File: src/rtl/axi_lite_global_scheduler.sv
// AXI-Lite register block and job dispatcher for a bank of kernel slots.
// Tracks per-kernel busy state, raises per-kernel completion interrupts and
// hands each job_start to an idle kernel (fixed priority or round-robin).
module axi_lite_global_scheduler #(
  parameter int KERNEL_NUM = 8,
  parameter int ARB_MODE   = 1,
  parameter int ADDR_WIDTH = 32
) (
  input  logic                  clk,
  input  logic                  rst,
  input  logic [ADDR_WIDTH-1:0] s_axi_awaddr,
  input  logic                  s_axi_awvalid,
  output logic                  s_axi_awready,
  input  logic [31:0]           s_axi_wdata,
  input  logic [3:0]            s_axi_wstrb,
  input  logic                  s_axi_wvalid,
  output logic                  s_axi_wready,
  output logic [1:0]            s_axi_bresp,
  output logic                  s_axi_bvalid,
  input  logic                  s_axi_bready,
  input  logic [ADDR_WIDTH-1:0] s_axi_araddr,
  input  logic                  s_axi_arvalid,
  output logic                  s_axi_arready,
  output logic [31:0]           s_axi_rdata,
  output logic [1:0]            s_axi_rresp,
  output logic                  s_axi_rvalid,
  input  logic                  s_axi_rready,
  input  logic [31:0]           i_action_type,
  input  logic                  job_start,
  input  logic [KERNEL_NUM-1:0] kernel_complete,
  output logic [KERNEL_NUM-1:0] kernel_start,
  output logic                  manager_start,
  output logic [63:0]           init_addr,
  output logic                  new_job,
  output logic                  job_done,
  output logic                  o_interrupt
);

  localparam int PW = (KERNEL_NUM > 1) ? $clog2(KERNEL_NUM) : 1;
  localparam logic [PW-1:0] PTR_RST = PW'(KERNEL_NUM - 1);

  localparam logic [ADDR_WIDTH-1:0] A_ACTION = ADDR_WIDTH'(32'h10);
  localparam logic [ADDR_WIDTH-1:0] A_STATUS = ADDR_WIDTH'(32'h30);
  localparam logic [ADDR_WIDTH-1:0] A_ENABLE = ADDR_WIDTH'(32'h34);
  localparam logic [ADDR_WIDTH-1:0] A_CTRL   = ADDR_WIDTH'(32'h38);
  localparam logic [ADDR_WIDTH-1:0] A_HI     = ADDR_WIDTH'(32'h3C);
  localparam logic [ADDR_WIDTH-1:0] A_LO     = ADDR_WIDTH'(32'h40);
  localparam logic [ADDR_WIDTH-1:0] A_DONE   = ADDR_WIDTH'(32'h44);
  localparam logic [ADDR_WIDTH-1:0] A_BUSY   = ADDR_WIDTH'(32'h48);
  localparam logic [ADDR_WIDTH-1:0] A_COUNT  = ADDR_WIDTH'(32'h4C);
  localparam logic [ADDR_WIDTH-1:0] A_ERR    = ADDR_WIDTH'(32'h50);

  function automatic logic [31:0] zext(input logic [KERNEL_NUM-1:0] v);
    logic [31:0] r;
    r = '0;
    r[KERNEL_NUM-1:0] = v;
    return r;
  endfunction

  // AXI handshake state
  logic        aw_ready_q;
  logic        bvalid_q;
  logic        rvalid_q;
  logic [31:0] rdata_q;

  // register file and scheduler state
  logic [KERNEL_NUM-1:0] status_q, status_d;
  logic [KERNEL_NUM-1:0] enable_q, enable_d;
  logic                  ctrl_q, ctrl_d;
  logic [31:0]           hi_q, hi_d;
  logic [31:0]           lo_q, lo_d;
  logic [31:0]           count_q, count_d;
  logic                  err_q, err_d;
  logic [KERNEL_NUM-1:0] busy_q, busy_d;
  logic [KERNEL_NUM-1:0] kstart_q;
  logic                  irq_q;
  logic [PW-1:0]         ptr_q, ptr_d;
  logic [KERNEL_NUM-1:0] prev_q;

  logic                  wr_fire, ar_fire;
  logic [31:0]           wmask, wbits;
  logic [KERNEL_NUM-1:0] wmask_k, wbits_k;
  logic [KERNEL_NUM-1:0] cpl_edge;
  logic [31:0]           edge_cnt;
  logic                  found;
  logic [PW-1:0]         sel_idx;
  logic [KERNEL_NUM-1:0] grant;
  logic                  drop;
  logic [31:0]           rd_mux;

  assign wr_fire  = aw_ready_q & s_axi_awvalid & s_axi_wvalid;
  assign ar_fire  = s_axi_arvalid & ~rvalid_q;
  assign wmask    = {{8{s_axi_wstrb[3]}}, {8{s_axi_wstrb[2]}},
                     {8{s_axi_wstrb[1]}}, {8{s_axi_wstrb[0]}}};
  assign wbits    = s_axi_wdata & wmask;
  assign wmask_k  = wmask[KERNEL_NUM-1:0];
  assign wbits_k  = wbits[KERNEL_NUM-1:0];
  // prev_q resets to all ones so a level already high out of reset is not a completion
  assign cpl_edge = kernel_complete & ~prev_q;

  // number of kernels completing this cycle
  always_comb begin
    edge_cnt = '0;
    for (int i = 0; i < KERNEL_NUM; i++) edge_cnt = edge_cnt + 32'(cpl_edge[i]);
  end

  // pick an idle kernel for a pending job_start
  always_comb begin
    int            idx;
    logic [PW-1:0] idx_p;
    found   = 1'b0;
    sel_idx = ptr_q;
    idx     = 0;
    idx_p   = '0;
    if (ARB_MODE == 0) begin
      for (int i = 0; i < KERNEL_NUM; i++) begin
        idx_p = PW'(i);
        if (!busy_q[idx_p]) begin
          found   = 1'b1;
          sel_idx = idx_p;
        end
      end
    end else begin
      for (int off = 1; off <= KERNEL_NUM; off++) begin
        idx = int'(ptr_q) + off;
        if (idx >= KERNEL_NUM) idx = idx - KERNEL_NUM;
        idx_p = PW'(idx);
        if (!found && !busy_q[idx_p]) begin
          found   = 1'b1;
          sel_idx = idx_p;
        end
      end
    end
    for (int i = 0; i < KERNEL_NUM; i++) grant[i] = job_start & found & (sel_idx == PW'(i));
    drop = job_start & ~found;
  end

  // next-state for registers; completion sets beat W1C clears, grants beat completions
  always_comb begin
    status_d = status_q;
    if (wr_fire && s_axi_awaddr == A_STATUS) status_d = status_d & ~wbits_k;
    status_d = status_d | cpl_edge;

    enable_d = enable_q;
    if (wr_fire && s_axi_awaddr == A_ENABLE) enable_d = (enable_q & ~wmask_k) | wbits_k;

    ctrl_d = ctrl_q;
    if (wr_fire && s_axi_awaddr == A_CTRL && s_axi_wstrb[0]) ctrl_d = s_axi_wdata[0];

    hi_d = hi_q;
    if (wr_fire && s_axi_awaddr == A_HI) hi_d = (hi_q & ~wmask) | wbits;
    lo_d = lo_q;
    if (wr_fire && s_axi_awaddr == A_LO) lo_d = (lo_q & ~wmask) | wbits;

    count_d = count_q + edge_cnt;
    if (wr_fire && s_axi_awaddr == A_CTRL && wbits[1]) count_d = '0;

    err_d = err_q;
    if (wr_fire && s_axi_awaddr == A_ERR && wbits[0]) err_d = 1'b0;
    if (drop) err_d = 1'b1;

    busy_d = (busy_q & ~cpl_edge) | grant;
    ptr_d  = (|grant) ? sel_idx : ptr_q;
  end

  // read data decode
  always_comb begin
    case (s_axi_araddr)
      A_ACTION: rd_mux = i_action_type;
      A_STATUS: rd_mux = zext(status_q);
      A_ENABLE: rd_mux = zext(enable_q);
      A_CTRL:   rd_mux = {31'b0, ctrl_q};
      A_HI:     rd_mux = hi_q;
      A_LO:     rd_mux = lo_q;
      A_DONE:   rd_mux = {31'b0, job_done};
      A_BUSY:   rd_mux = zext(busy_q);
      A_COUNT:  rd_mux = count_q;
      A_ERR:    rd_mux = {31'b0, err_q};
      default:  rd_mux = 32'h5A5A_A5A5;
    endcase
  end

  // AXI-Lite write/read handshakes
  always_ff @(posedge clk or posedge rst) begin
    if (rst) begin
      aw_ready_q <= 1'b0;
      bvalid_q   <= 1'b0;
      rvalid_q   <= 1'b0;
      rdata_q    <= '0;
    end else begin
      if (aw_ready_q) aw_ready_q <= 1'b0;
      else if (s_axi_awvalid && s_axi_wvalid && !bvalid_q) aw_ready_q <= 1'b1;

      if (wr_fire) bvalid_q <= 1'b1;
      else if (s_axi_bready) bvalid_q <= 1'b0;

      if (ar_fire) begin
        rvalid_q <= 1'b1;
        rdata_q  <= rd_mux;
      end else if (s_axi_rready) begin
        rvalid_q <= 1'b0;
      end
    end
  end

  // register file, busy tracking, dispatch and interrupt update
  always_ff @(posedge clk or posedge rst) begin
    if (rst) begin
      status_q <= '0;
      enable_q <= '0;
      ctrl_q   <= 1'b0;
      hi_q     <= '0;
      lo_q     <= '0;
      count_q  <= '0;
      err_q    <= 1'b0;
      busy_q   <= '0;
      kstart_q <= '0;
      irq_q    <= 1'b0;
      ptr_q    <= PTR_RST;
      prev_q   <= '1;
    end else begin
      status_q <= status_d;
      enable_q <= enable_d;
      ctrl_q   <= ctrl_d;
      hi_q     <= hi_d;
      lo_q     <= lo_d;
      count_q  <= count_d;
      err_q    <= err_d;
      busy_q   <= busy_d;
      kstart_q <= grant;
      irq_q    <= |(status_q & enable_q);
      ptr_q    <= ptr_d;
      prev_q   <= kernel_complete;
    end
  end

  assign s_axi_awready = aw_ready_q;
  assign s_axi_wready  = aw_ready_q;
  assign s_axi_bresp   = 2'b00;
  assign s_axi_bvalid  = bvalid_q;
  assign s_axi_arready = ~rvalid_q;
  assign s_axi_rdata   = rdata_q;
  assign s_axi_rresp   = 2'b00;
  assign s_axi_rvalid  = rvalid_q;
  assign kernel_start  = kstart_q;
  assign manager_start = ctrl_q;
  assign init_addr     = {hi_q, lo_q};
  assign new_job       = ~&busy_q;
  assign job_done      = ~|busy_q;
  assign o_interrupt   = irq_q;

endmodule

File: config.mk
export PLATFORM = ihp-sg13g2
export DESIGN_NAME = axi_lite_global_scheduler
export DESIGN_NICKNAME = d
export VERILOG_FILES = /design/src/rtl/axi_lite_global_scheduler.sv
export SDC_FILE = /design/constraint.sdc
export NUM_CORES = 1
export LEC_CHECK = 0
export BUFFER_PORTS_ARGS = -buffer_cell sg13g2_buf_2
export CORE_ASPECT_RATIO = 1.2
export CORE_MARGIN = 20
export CORE_UTILIZATION = 50
export DETAILED_ROUTE_END_ITERATION = 16
export GPL_TIMING_DRIVEN = 1
export PLACE_DENSITY = 0.77
export SLEW_MARGIN = 15
export SYNTH_ARGS = -nofsm -noshare
export SYNTH_HDL_FRONTEND = slang
export SYNTH_SLANG_ARGS = --single-unit
File: constraint.sdc
create_clock -name clk -period 3.6 [get_ports clk]
set_input_delay 0.18 -clock clk [delete_from_list [all_inputs] [get_ports clk]]
set_output_delay 0.18 -clock clk [all_outputs]
set_load 0.1 [all_outputs]
# Yosys cells after proc, flatten, opt, wreduce, memory -nomap -nowiden
# Cells that the tools add are included.
[word_totals]
regBits = 177
latch_bits = 0
ramBits = 0
romBits = 0
inputBits = 148
out_inout_bits = 117
elab_cells = 205
mem_count = 0
[op_classes]
n_addsub = 24
mul = 0
n_div = 0
order_cmp = 16
n_eq_ne = 23
shifts = 0
n_mux = 51
n_bitwise = 33
reduce_logical = 42
[op_table]
columns = ["operator", "n"]
rows = [
  ["$pmux W32 S10", 1],
  ["$eq A32 B6 Y1 const B", 8],
  ["$eq A32 B7 Y1 const B", 7],
  ["$and A32 B32 Y32", 3],
  ["$or A32 B32 Y32", 2],
  ["$mux W3", 16],
  ["$and A8 B8 Y8", 5],
  ["$add A32 B8 Y32", 1],
  ["$eq A32 B5 Y1 const B", 1],
  ["$lt A3 B4 Y1 const B", 8],
  ["$mux W32", 1],
  ["$not A32 Y32", 1],
  ["$not A8 Y8", 4],
  ["$ge A4 B4 Y1 const B", 7],
  ["$bmux W1 S3", 8],
  ["$mux W1", 24],
  ["$or A8 B8 Y8", 3],
  ["$reduce_or A8 Y1", 3],
  ["$sub A3 B1 Y3 const B", 8],
  ["$logic_and A1 B1 Y1", 18],
  ["$add A3 B3 Y4 const B", 4],
  ["$logic_not A1 Y1", 16],
  ["$and A1 B1 Y1", 13],
  ["$eq A3 B3 Y1 const B", 4],
  ["other kinds (18)", 23],
]

# Depth between registers and ports, before layout
# Gate-level depths: netlist (run 1).
[depth]
ltp_word = 29
depth_mapped = 14
ltp_nobuf = 9

# Worst setup path before layout (run 1)
# Ideal clock, no wire load.
[synth_path]
path_type = "register -> register"
start = "register aw_ready_q, in the netlist s_axi_awready"
end = "register count_q[15]"
t_arrival_ns = 1.866
t_required_ns = 3.478
setup_slack_ns = 1.612
stages_incl_launch_ff = 13
n_path_buf = 3
path_cell_list = "dfrbpq_1 and3_1 nand4_1 nor4_2 and2_1 nand2_1 nor4_2 and2_1 buf_2 buf_4 buf_2 nor2_1 mux2_1"
[synth_between]
elab_chain_cells = 5
[synth_lines]
columns = ["item", "line_no", "text"]
rows = [
  ["start, declared", "61", "logic aw_ready_q;"],
  ["start signal, assigned", "186", "aw_ready_q <= 1'b0;"],
  ["start signal, assigned", "191", "if (aw_ready_q) aw_ready_q <= 1'b0;"],
  ["start signal, assigned", "192", "else if (s_axi_awvalid && s_axi_wvalid && !bvalid_q) aw_ready_q <= 1'b1;"],
  ["$and A1 B1 Y1 (2 in a row)", "91", "assign wr_fire = aw_ready_q & s_axi_awvalid & s_axi_wvalid;"],
  ["$logic_and A1 B1 Y1 (2 in a row)", "156", "if (wr_fire && s_axi_awaddr == A_CTRL && wbits[1]) count_d = '0;"],
  ["$mux W32", "156", ""],
  ["via count_d[15]", "72", "logic [31:0] count_q, count_d;"],
  ["end signal, assigned", "227", "count_q <= count_d;"],
  ["end, declared", "72", ""],
]
# The timed path passes the listed nets, and every way through them passes these cells.
# A chain may end at the register's enable or synchronous reset.

# Final worst setup path (run 1)
[layout_path]
start = "input port kernel_complete[0]"
end = "register count_q[9]"
[layout_between]
elab_chain_cells = 10
[layout_lines]
columns = ["item", "line_no", "text"]
rows = [
  ["start, declared", "30", "input logic [KERNEL_NUM-1:0] kernel_complete,"],
  ["$and A8 B8 Y8", "99", "assign cpl_edge = kernel_complete & ~prev_q;"],
  ["$add A1 B1 Y2", "104", "for (int i = 0; i < KERNEL_NUM; i++) edge_cnt = edge_cnt + 32'(cpl_edge[i]);"],
  ["$add A2 B1 Y3", "104", ""],
  ["$add A3 B1 Y4", "104", ""],
  ["$add A4 B1 Y5", "104", ""],
  ["$add A5 B1 Y6", "104", ""],
  ["$add A6 B1 Y7", "104", ""],
  ["$add A7 B1 Y8", "104", ""],
  ["$add A32 B8 Y32", "155", "count_d = count_q + edge_cnt;"],
  ["$mux W32", "156", ""],
  ["via count_d[9]", "72", ""],
]
# The timed path passes the listed nets, and every way through them passes these cells.

==> flow_summary.ini, run 1 <==
[final_layout]
syn2layout_area_growth_pct = 22.57
diodes = 0
drive_gt1_share_pct = 24.42
multi_input_area_um2 = 8343
nFillCells = 1811
nets = 1552
regArea_um2 = 8671

[detailed_routing]
viasPerCell = 6.859
vias = 9719
first_pass_iters = 5
wl_metal2_um = 25230
drc_errors = 0
drt_iter0_drc = 803
postRouteAntennaNets = 0
wire_per_inst_um = 34.12
wirelength_um = 48340
wl_metal3_um = 19480
dr_wl_metal4_um = 3634

[critical_path]
slowest_delay_ns = 0.35
ff2ff_path_depth = 11
startpoint_type = primary input
endpoint_kind = register
cp_max_fo = 8
required_ns = 3.85
arrival_ns = 2.86
cp_cell_sequence = dlygate4sd3_1 -> buf_2 -> nand2_2 -> buf_1 -> xnor2_1 -> mux2_1 -> nor4_2 -> a21o_1 -> nand4_1 -> a21o_1 -> buf_1 -> nor4_1 -> mux2_1
cpMaxStageDelayCell = dlygate4sd3_1
criticalPathCategory = primary input to register

[global_routing]
grt_pass1_wl_um = 69930
antenna_found_initial = 0
groute.usage.overall_pct = 11.47
grt_pass1_vias = 9299
grt_max_degree = 17
grt.overflow.total = 0

[timing]
hold_viol_final = 0
finalHoldWorstSlack_ns = 0.01478
finalWorstPathRequiredPeriod_ns = 2.609
setup_viol_count_final = 0
finalCritPeriodShare_pct = 72.48
final.setup.tns_ns = 0
worst_slew_pin_slew_ns = 0.7362
fin_skew_ns = 0.006627
drv_fanout = 1
max_freq_mhz = 383.3
slew_headroom_pct = 70.64
worst_slack_ns = 0.9909
rsz0062_at_grt = no
drv_slew = 0

[synthesis]
yosysTopAreaCell = dfrbpq_1
ys_seq_elements = 177
synth_top_area_share_pct = 46.82
synth_top_flop_cell = dfrbpq_1
synth_cell_types = 36
synth_warnings = 1
synth_cells = 1066
synth_area_leaders = dfrbpq_1, mux2_1, a22oi_1
synth_common_cells = dfrbpq_1, mux2_1, inv_1, a22oi_1, nor2_1
netlist_area_um2 = 18520
yosysSeqAreaShare_pct = 46.82
synth.most_common_cell = dfrbpq_1
syn_avg_cell_area_um2 = 17.38

[clocking]
clockBufferDepth = 3
cts_resized = 0
ctsHtreeMaxLevel = 5
cts_tree = done
cts_root_buf = buf_8
clk_pin_slew_worst_paths_ns = 0.03
clk_latency_ns = 0.37
cts_sinks = 177
cts_buffers = 49

[job]
cap_viol_max_count = 0

[power_and_ir_drop]
ir_drop_uv = 3215
powerDensity_nw_per_um2 = 289.1
p_leak_nw = 1021

[die]
core_um2 = 36420
die_y_um = 250.8
io_pins = 265
chipWidth_um = 215.7
initial_utilization_pct = 50.85
dieArea_um2 = 54110
rows = 55
tapCellCount = 0

[place]
place_hpwl_um = 37820
dp_slack_ns = 1.052
port_buffers = 260
place.gp.congestion = 0.6339

[run_status]
status = finished with violations
failed_checks = max-fanout violations

[min_path]
hold_path_depth = 2
worstHoldPathType = primary input to register
## sequential cells by signal, indices dropped and copies added (netlist names)
signal / count
count_q: 32
hi_q: 32
lo_q: 32
s_axi_rdata: 32
busy_q: 8
enable_q: 8
kernel_start: 8
prev_q: 8
status_q: 8
ptr_q: 3
err_q: 1
manager_start: 1
o_interrupt: 1
s_axi_awready: 1
s_axi_bvalid: 1
s_axi_rvalid: 1
## critical path, delay by kind of cell
kind	cells	cell delay, ns
buf+inv	4	0.80
compound gates	2	0.40
simple gates	4	0.83
xor+xnor	1	0.21
mux	2	0.44
## placed cells by master, fill, tap and decap left out, drive strengths merged
cell,n
a21o,25
a21oi,37
a221oi,36
a22oi,78
and2,28
and3,12
and4,11
buf,398
dfrbpq,177
dlygate4sd3,36
inv,103
mux2,109
mux4,9
nand2,74
nand2b,10
nand3,20
nand3b,6
nand4,23
nor2,72
nor2b,23
nor3,40
nor4,27
o21ai,34
or2,4
or3,3
or4,1
tielo,4
xnor2,12
xor2,5
## per-layer routing
| metal | track usage, % | share of wire, % | vias to the layer above |
|---|---|---|---|
| Metal1 | - | - | 4613 |
| Metal2 | 30.66 | 52 | 4673 |
| Metal3 | 16.06 | 40 | 431 |
| Metal4 | 0.7995 | 7.5 | 2 |
| Metal5 | 0 | 0.0083 | - |
## layout make-up
type / count / area share, %
clock inverter: 15 / 0.3596
multi-input combinational: 699 / 36.75
clock buffer: 49 / 6.625
inverter: 88 / 2.110
tie: 4 / 0.1279
timing repair buffer: 385 / 15.84
sequential: 177 / 38.19
## cell families after synthesis
group | synth area share [%]
mux | 12.53
compound gates | 12.61
other cells | 0.03919
xor+xnor | 1.332
buf+inv | 8.112
flops | 46.82
simple gates | 18.56
## power by group
part / internal, W / switching, W
registers: 0.00284 / 0.000109
logic: 0.000610 / 0.00103
clock network: 0.00133 / 0.000651
total: 0.00478 / 0.00179
## worst paths after layout
path,startpoint,slack (ns),endpoint
hold reg to reg,s_axi_bvalid$_DFFE_PP0P_,0.27,s_axi_awready$_DFF_PP0_
hold / removal,s_axi_wdata[21],0.01,lo_q[21]$_DFFE_PP0P_
max in group asynchronous,rst,2.46,lo_q[17]$_DFFE_PP0P_
setup / recovery,kernel_complete[0],0.99,count_q[9]$_DFF_PP0_
setup reg to reg,prev_q[0]$_DFF_PP1_,1.04,count_q[9]$_DFF_PP0_
min in group asynchronous,rst,0.20,hi_q[26]$_DFFE_PP0P_
## timing repair
action,CTS,global route
setup buffers,0,0
endpoints found under the hold margin,47,4
hold buffers,33,3
## through the flow
stage / utilization, % / area, µm² / total power, W / std cells
finish: 62.33 / 22700 / 0.006563 / 1417
global route: 62.33 / 22700 / 0.006780 / 1417
CTS: 62.20 / 22650 / 0.006539 / 1414
detailed placement: 56.36 / 20530 / 0.004548 / 1317
global placement: 56.36 / 20530 / 0.004512 / 1317
floorplan: - / 18550 / 0.004340 / 1069
No activity file was read; power rests on OpenSTA's default activity.
==> run 2, diff against run 1 <==
CORE_UTILIZATION = 55   (was 50)
PLACE_DENSITY = 0.8   (was 0.77)
clock period = 2.5 ns   (was 3.6 ns; I/O delays follow)
==> flow_summary.ini, run 2 (synthesis results as in run 1) <==
[run_status]
status = finished with violations
failed_checks = max-fanout violations

[detailed_routing]
wire_per_inst_um = 34.43
viasPerCell = 6.812
first_pass_iters = 5
wirelength_um = 49920
postRouteAntennaNets = 0
drt_iter0_drc = 828
vias = 9877
drc_errors = 0

[timing]
max_freq_mhz = 429.6
slew_headroom_pct = 80.78
fin_skew_ns = 0.01007
worst_slew_pin_slew_ns = 0.4820
setup_viol_count_final = 0
final.setup.tns_ns = 0
drv_fanout = 1
finalHoldWorstSlack_ns = 0.01076
rsz0062_at_grt = no
hold_viol_final = 0
finalWorstPathRequiredPeriod_ns = 2.328
drv_slew = 0
finalCritPeriodShare_pct = 93.11

[critical_path]
cp_cell_sequence = nand2_2 -> buf_1 -> xor2_1 -> xor2_1 -> xnor2_1 -> o21ai_1 -> nand4_1 -> buf_1 -> a21o_1 -> buf_1 -> buf_1 -> nor3_2 -> mux2_1
slowest_delay_ns = 0.20
arrival_ns = 2.58
required_ns = 2.75
criticalPathCategory = register to register
endpoint_kind = register
crit_top_cell = buf_1
startpoint_type = register
cp_max_fo = 6
cpMaxStageDelayCell = dfrbpq_1

[power_and_ir_drop]
powerDensity_nw_per_um2 = 413.1
p_leak_nw = 792.8
ir_drop_uv = 4834

[clocking]
clk_pin_slew_worst_paths_ns = 0.03
cts_buffers = 49
clockBufferDepth = 3
cts_root_buf = buf_8
clk_latency_ns = 0.37
cts_setup_buffers = 0
cts_sinks = 177
cts_tree = done
ctsHtreeMaxLevel = 5

[place]
port_buffers = 260
place.gp.congestion = 0.6508
place_hpwl_um = 38480

[die]
die_y_um = 241.0
tapCellCount = 0
rows = 52
core_um2 = 32830
initial_utilization_pct = 56.42
io_pins = 265
chipWidth_um = 207.5
dieArea_um2 = 50020

[min_path]
worstHoldPathType = primary input to register

[global_routing]
grt_pass1_vias = 9667
grt_max_degree = 17
grt_pass1_wl_um = 73740
groute.usage.overall_pct = 13.14
antenna_found_initial = 0
grt.overflow.total = 0

[final_layout]
regArea_um2 = 8671
syn2layout_area_growth_pct = 24.30
diodes = 0
multi_input_area_um2 = 8344
nets = 1585
nFillCells = 1448
drive_gt1_share_pct = 24.21
final_common_cell = buf_2
final_cell_mix = buf_2, dfrbpq_1, mux2_1, buf_1, inv_1

[job]
cap_viol_max_count = 0
run 2: critical path: cells and delay by family (launching register included):
family,cells,cell delay (ns)
buf+inv,4,0.62
xor+xnor,3,0.47
simple gates,3,0.43
compound gates,2,0.32
flops,1,0.20
mux,1,0.18
run 2: stage by stage:
step	instances	worst slack [ns]	util [%]	power, W	cell area (µm²)
floorplan	1069	0.5122	-	0.006230	18550
global placement	1341	0.2541	63.08	0.006539	20710
detailed placement	1342	0.1574	63.10	0.006586	20720
CTS	1449	0.1909	70.07	0.009473	23010
global route	1450	0.008161	70.13	0.009843	23020
finish	1450	0.1724	70.13	0.009511	23020
run 2: per-layer routing:
layer / vias up / wire length, µm / track usage [%]
Metal5: - / 48 / 0
Metal4: 10 / 4331 / 1.850
Metal2: 4624 / 25840 / 34.55
Metal1: 4688 / - / -
Metal3: 555 / 19700 / 18.08
run 2: area by class of cell:
type / instances / share of cell area, %
clock buffer: 49 / 6.533
clock inverter: 15 / 0.3546
inverter: 88 / 2.088
multi-input combinational: 699 / 36.24
sequential: 177 / 37.66
tie: 4 / 0.1261
timing repair buffer: 418 / 17.00
run 2: worst paths after layout:
| kind | start | end | slack [ns] | cells after the start |
|---|---|---|---|---|
| min | s_axi_wdata[2] | hi_q[2]$_DFFE_PP0P_ | 0.01 | 3 |
| max in group asynchronous | rst | hi_q[15]$_DFFE_PP0P_ | 1.64 | 5 |
| min reg2reg | s_axi_bvalid$_DFFE_PP0P_ | s_axi_awready$_DFF_PP0_ | 0.29 | 1 |
| max reg2reg | prev_q[0]$_DFF_PP1_ | count_q[27]$_DFF_PP0_ | 0.17 | 13 |
| min in group asynchronous | rst | s_axi_rdata[18]$_DFFE_PP0P_ | 0.06 | 2 |
| max | prev_q[0]$_DFF_PP1_ | count_q[27]$_DFF_PP0_ | 0.17 | 13 |
run 2: where the power goes:
part           switching [W]  internal [W]  total [W]
Clock               0.000942       0.00192    0.00286
Sequential          0.000186       0.00408    0.00427
Combinational        0.00147      0.000914    0.00238
run 2: what timing repair did:
action	in CTS	in global routing
endpoints found under the hold margin	69	1
gates resized for setup	0	1
hold buffers	43	1
setup endpoints to repair	0	3
==> run 3, diff against run 2 <==
CTS_BUF_LIST = sg13g2_buf_16   (was unset)
==> flow_summary.ini, run 3 (synthesis results as in run 1) <==
[run_status]
status = finished with violations
failed_checks = max-fanout violations

[die]
dieArea_um2 = 50020
io_pins = 265
rows = 52
chipWidth_um = 207.5
die_y_um = 241.0
core_um2 = 32830
initial_utilization_pct = 56.42
tapCellCount = 0

[timing]
finalCritPeriodShare_pct = 94.54
drv_fanout = 1
final.setup.tns_ns = 0
slew_headroom_pct = 82.10
fin_skew_ns = 0.01990
finalWorstPathRequiredPeriod_ns = 2.363
max_freq_mhz = 423.1
drv_slew = 0
worst_slew_pin_slew_ns = 0.4488
rsz0062_at_grt = no
finalHoldWorstSlack_ns = 0.04091
hold_viol_final = 0
setup_viol_count_final = 0

[power_and_ir_drop]
p_leak_nw = 782.1
powerDensity_nw_per_um2 = 450.4
ir_drop_uv = 5715

[clocking]
ctsHtreeMaxLevel = 5
cts_buffers = 49
clockBufferDepth = 3
cts_sinks = 177
clk_pin_slew_worst_paths_ns = 0.02
cts_root_buf = buf_16
clk_latency_ns = 0.30
cts_tree = done

[detailed_routing]
vias = 9977
drt_iter0_drc = 919
wire_per_inst_um = 34.82
drc_errors = 0
postRouteAntennaNets = 0
first_pass_iters = 5
wirelength_um = 50100
viasPerCell = 6.933
wl_metal2_um = 25600
wl_metal3_um = 19710
dr_wl_metal4_um = 4777

[global_routing]
grt_pass1_wl_um = 73090
antenna_found_initial = 0
groute.usage.overall_pct = 12.99
use_metal3_pct = 17.95
use_metal2_pct = 34.11
grt_pass1_vias = 9600
grt-busiest-layer = Metal2
grt_max_degree = 17
grt_util_metal4_pct = 1.762
grt.overflow.total = 0

[critical_path]
cpMaxStageDelayCell = dlygate4sd3_1
cpLargestDelayFamily = buffers and inverters
arrival_ns = 2.54
cp.buffers_inverters = 6
cp_max_fo = 8
criticalPathCategory = primary input to register
required_ns = 2.68
endpoint_kind = register
startpoint_type = primary input
crit_top_cell = buf_2
slowest_delay_ns = 0.35
cp_cell_sequence = dlygate4sd3_1 -> buf_2 -> nand2_2 -> buf_1 -> xor2_1 -> xor2_1 -> xnor2_1 -> o21ai_1 -> nand4_1 -> buf_2 -> a21o_1 -> buf_2 -> buf_1 -> nor3_2 -> mux2_1

[place]
place_hpwl_um = 38480
port_buffers = 260
place.gp.congestion = 0.6508

[final_layout]
final_cell_mix = buf_2, dfrbpq_1, mux2_1
final_common_cell = buf_2
syn2layout_area_growth_pct = 27.17
drive_gt1_share_pct = 24.46
nFillCells = 1389
nets = 1574
diodes = 0

[min_path]
worstHoldPathType = primary input to register

[job]
cap_viol_max_count = 0
## run 3: worst reg2reg max path, delay by kind of cell (launching register included)
family	cells	stage delay, ns
simple gates	8	1.35
buf+inv	3	0.49
flops	1	0.21
mux	1	0.13
## run 3: final cells by class
type | count | area [µm²] | share of cell area, %
Sequential cell | 177 | 8671 | 36.81
Multi-Input combinational cell | 699 | 8343 | 35.42
Timing Repair Buffer | 407 | 3729 | 15.83
Clock buffer | 49 | 2223 | 9.435
Inverter | 88 | 480.8 | 2.041
Clock inverter | 15 | 81.65 | 0.3466
Tie cell | 4 | 29.03 | 0.1232
## run 3: timing repair
item / 4_1_cts / 5_1_grt
hold endpoints to repair: 15 / 36
hold buffers: 14 / 18
setup buffers: 0 / 1
resized for setup: 0 / 2
setup endpoints to repair: 0 / 7
## run 3: power by group
part / switching [W] / internal, W
registers: 0.000178 / 0.00409
clock network: 0.00110 / 0.00286
logic: 0.00147 / 0.000908
total: 0.00276 / 0.00785
## run 3: path summary, 6_finish.rpt
check,from,to,slack (ns),depth (start not counted)
setup / recovery,kernel_complete[0],count_q[18]$_DFF_PP0_,0.14,15
hold / removal,s_axi_bready,s_axi_bvalid$_DFFE_PP0P_,0.04,3
setup reg to reg,s_axi_awready$_DFF_PP0_,count_q[18]$_DFF_PP0_,0.22,12
hold reg to reg,s_axi_bvalid$_DFFE_PP0P_,s_axi_awready$_DFF_PP0_,0.27,1
max in group asynchronous,rst,hi_q[15]$_DFFE_PP0P_,1.54,5
min in group asynchronous,rst,s_axi_rdata[18]$_DFFE_PP0P_,0.14,2
## run 3: metal layers
layer,up-vias,part of all wire (%)
Metal5,-,0.032
Metal4,9,9.5
Metal3,608,39
Metal2,4699,51
Metal1,4661,-
## run 3: stage by stage
| step | area [µm²] | setup WS, ns | cells | total power [W] | utilization (%) |
|---|---|---|---|---|---|
| after floorplan | 18550 | 0.5122 | 1069 | 0.006230 | - |
| after detailed placement | 20720 | 0.1574 | 1342 | 0.006586 | 63.10 |
| after CTS | 23250 | 0.1299 | 1420 | 0.01056 | 70.82 |
| after global routing | 23560 | 0.01971 | 1439 | 0.01095 | 71.75 |
| after global placement | 20710 | 0.2541 | 1341 | 0.006539 | 63.08 |
| final | 23560 | 0.1366 | 1439 | 0.01061 | 71.75 |
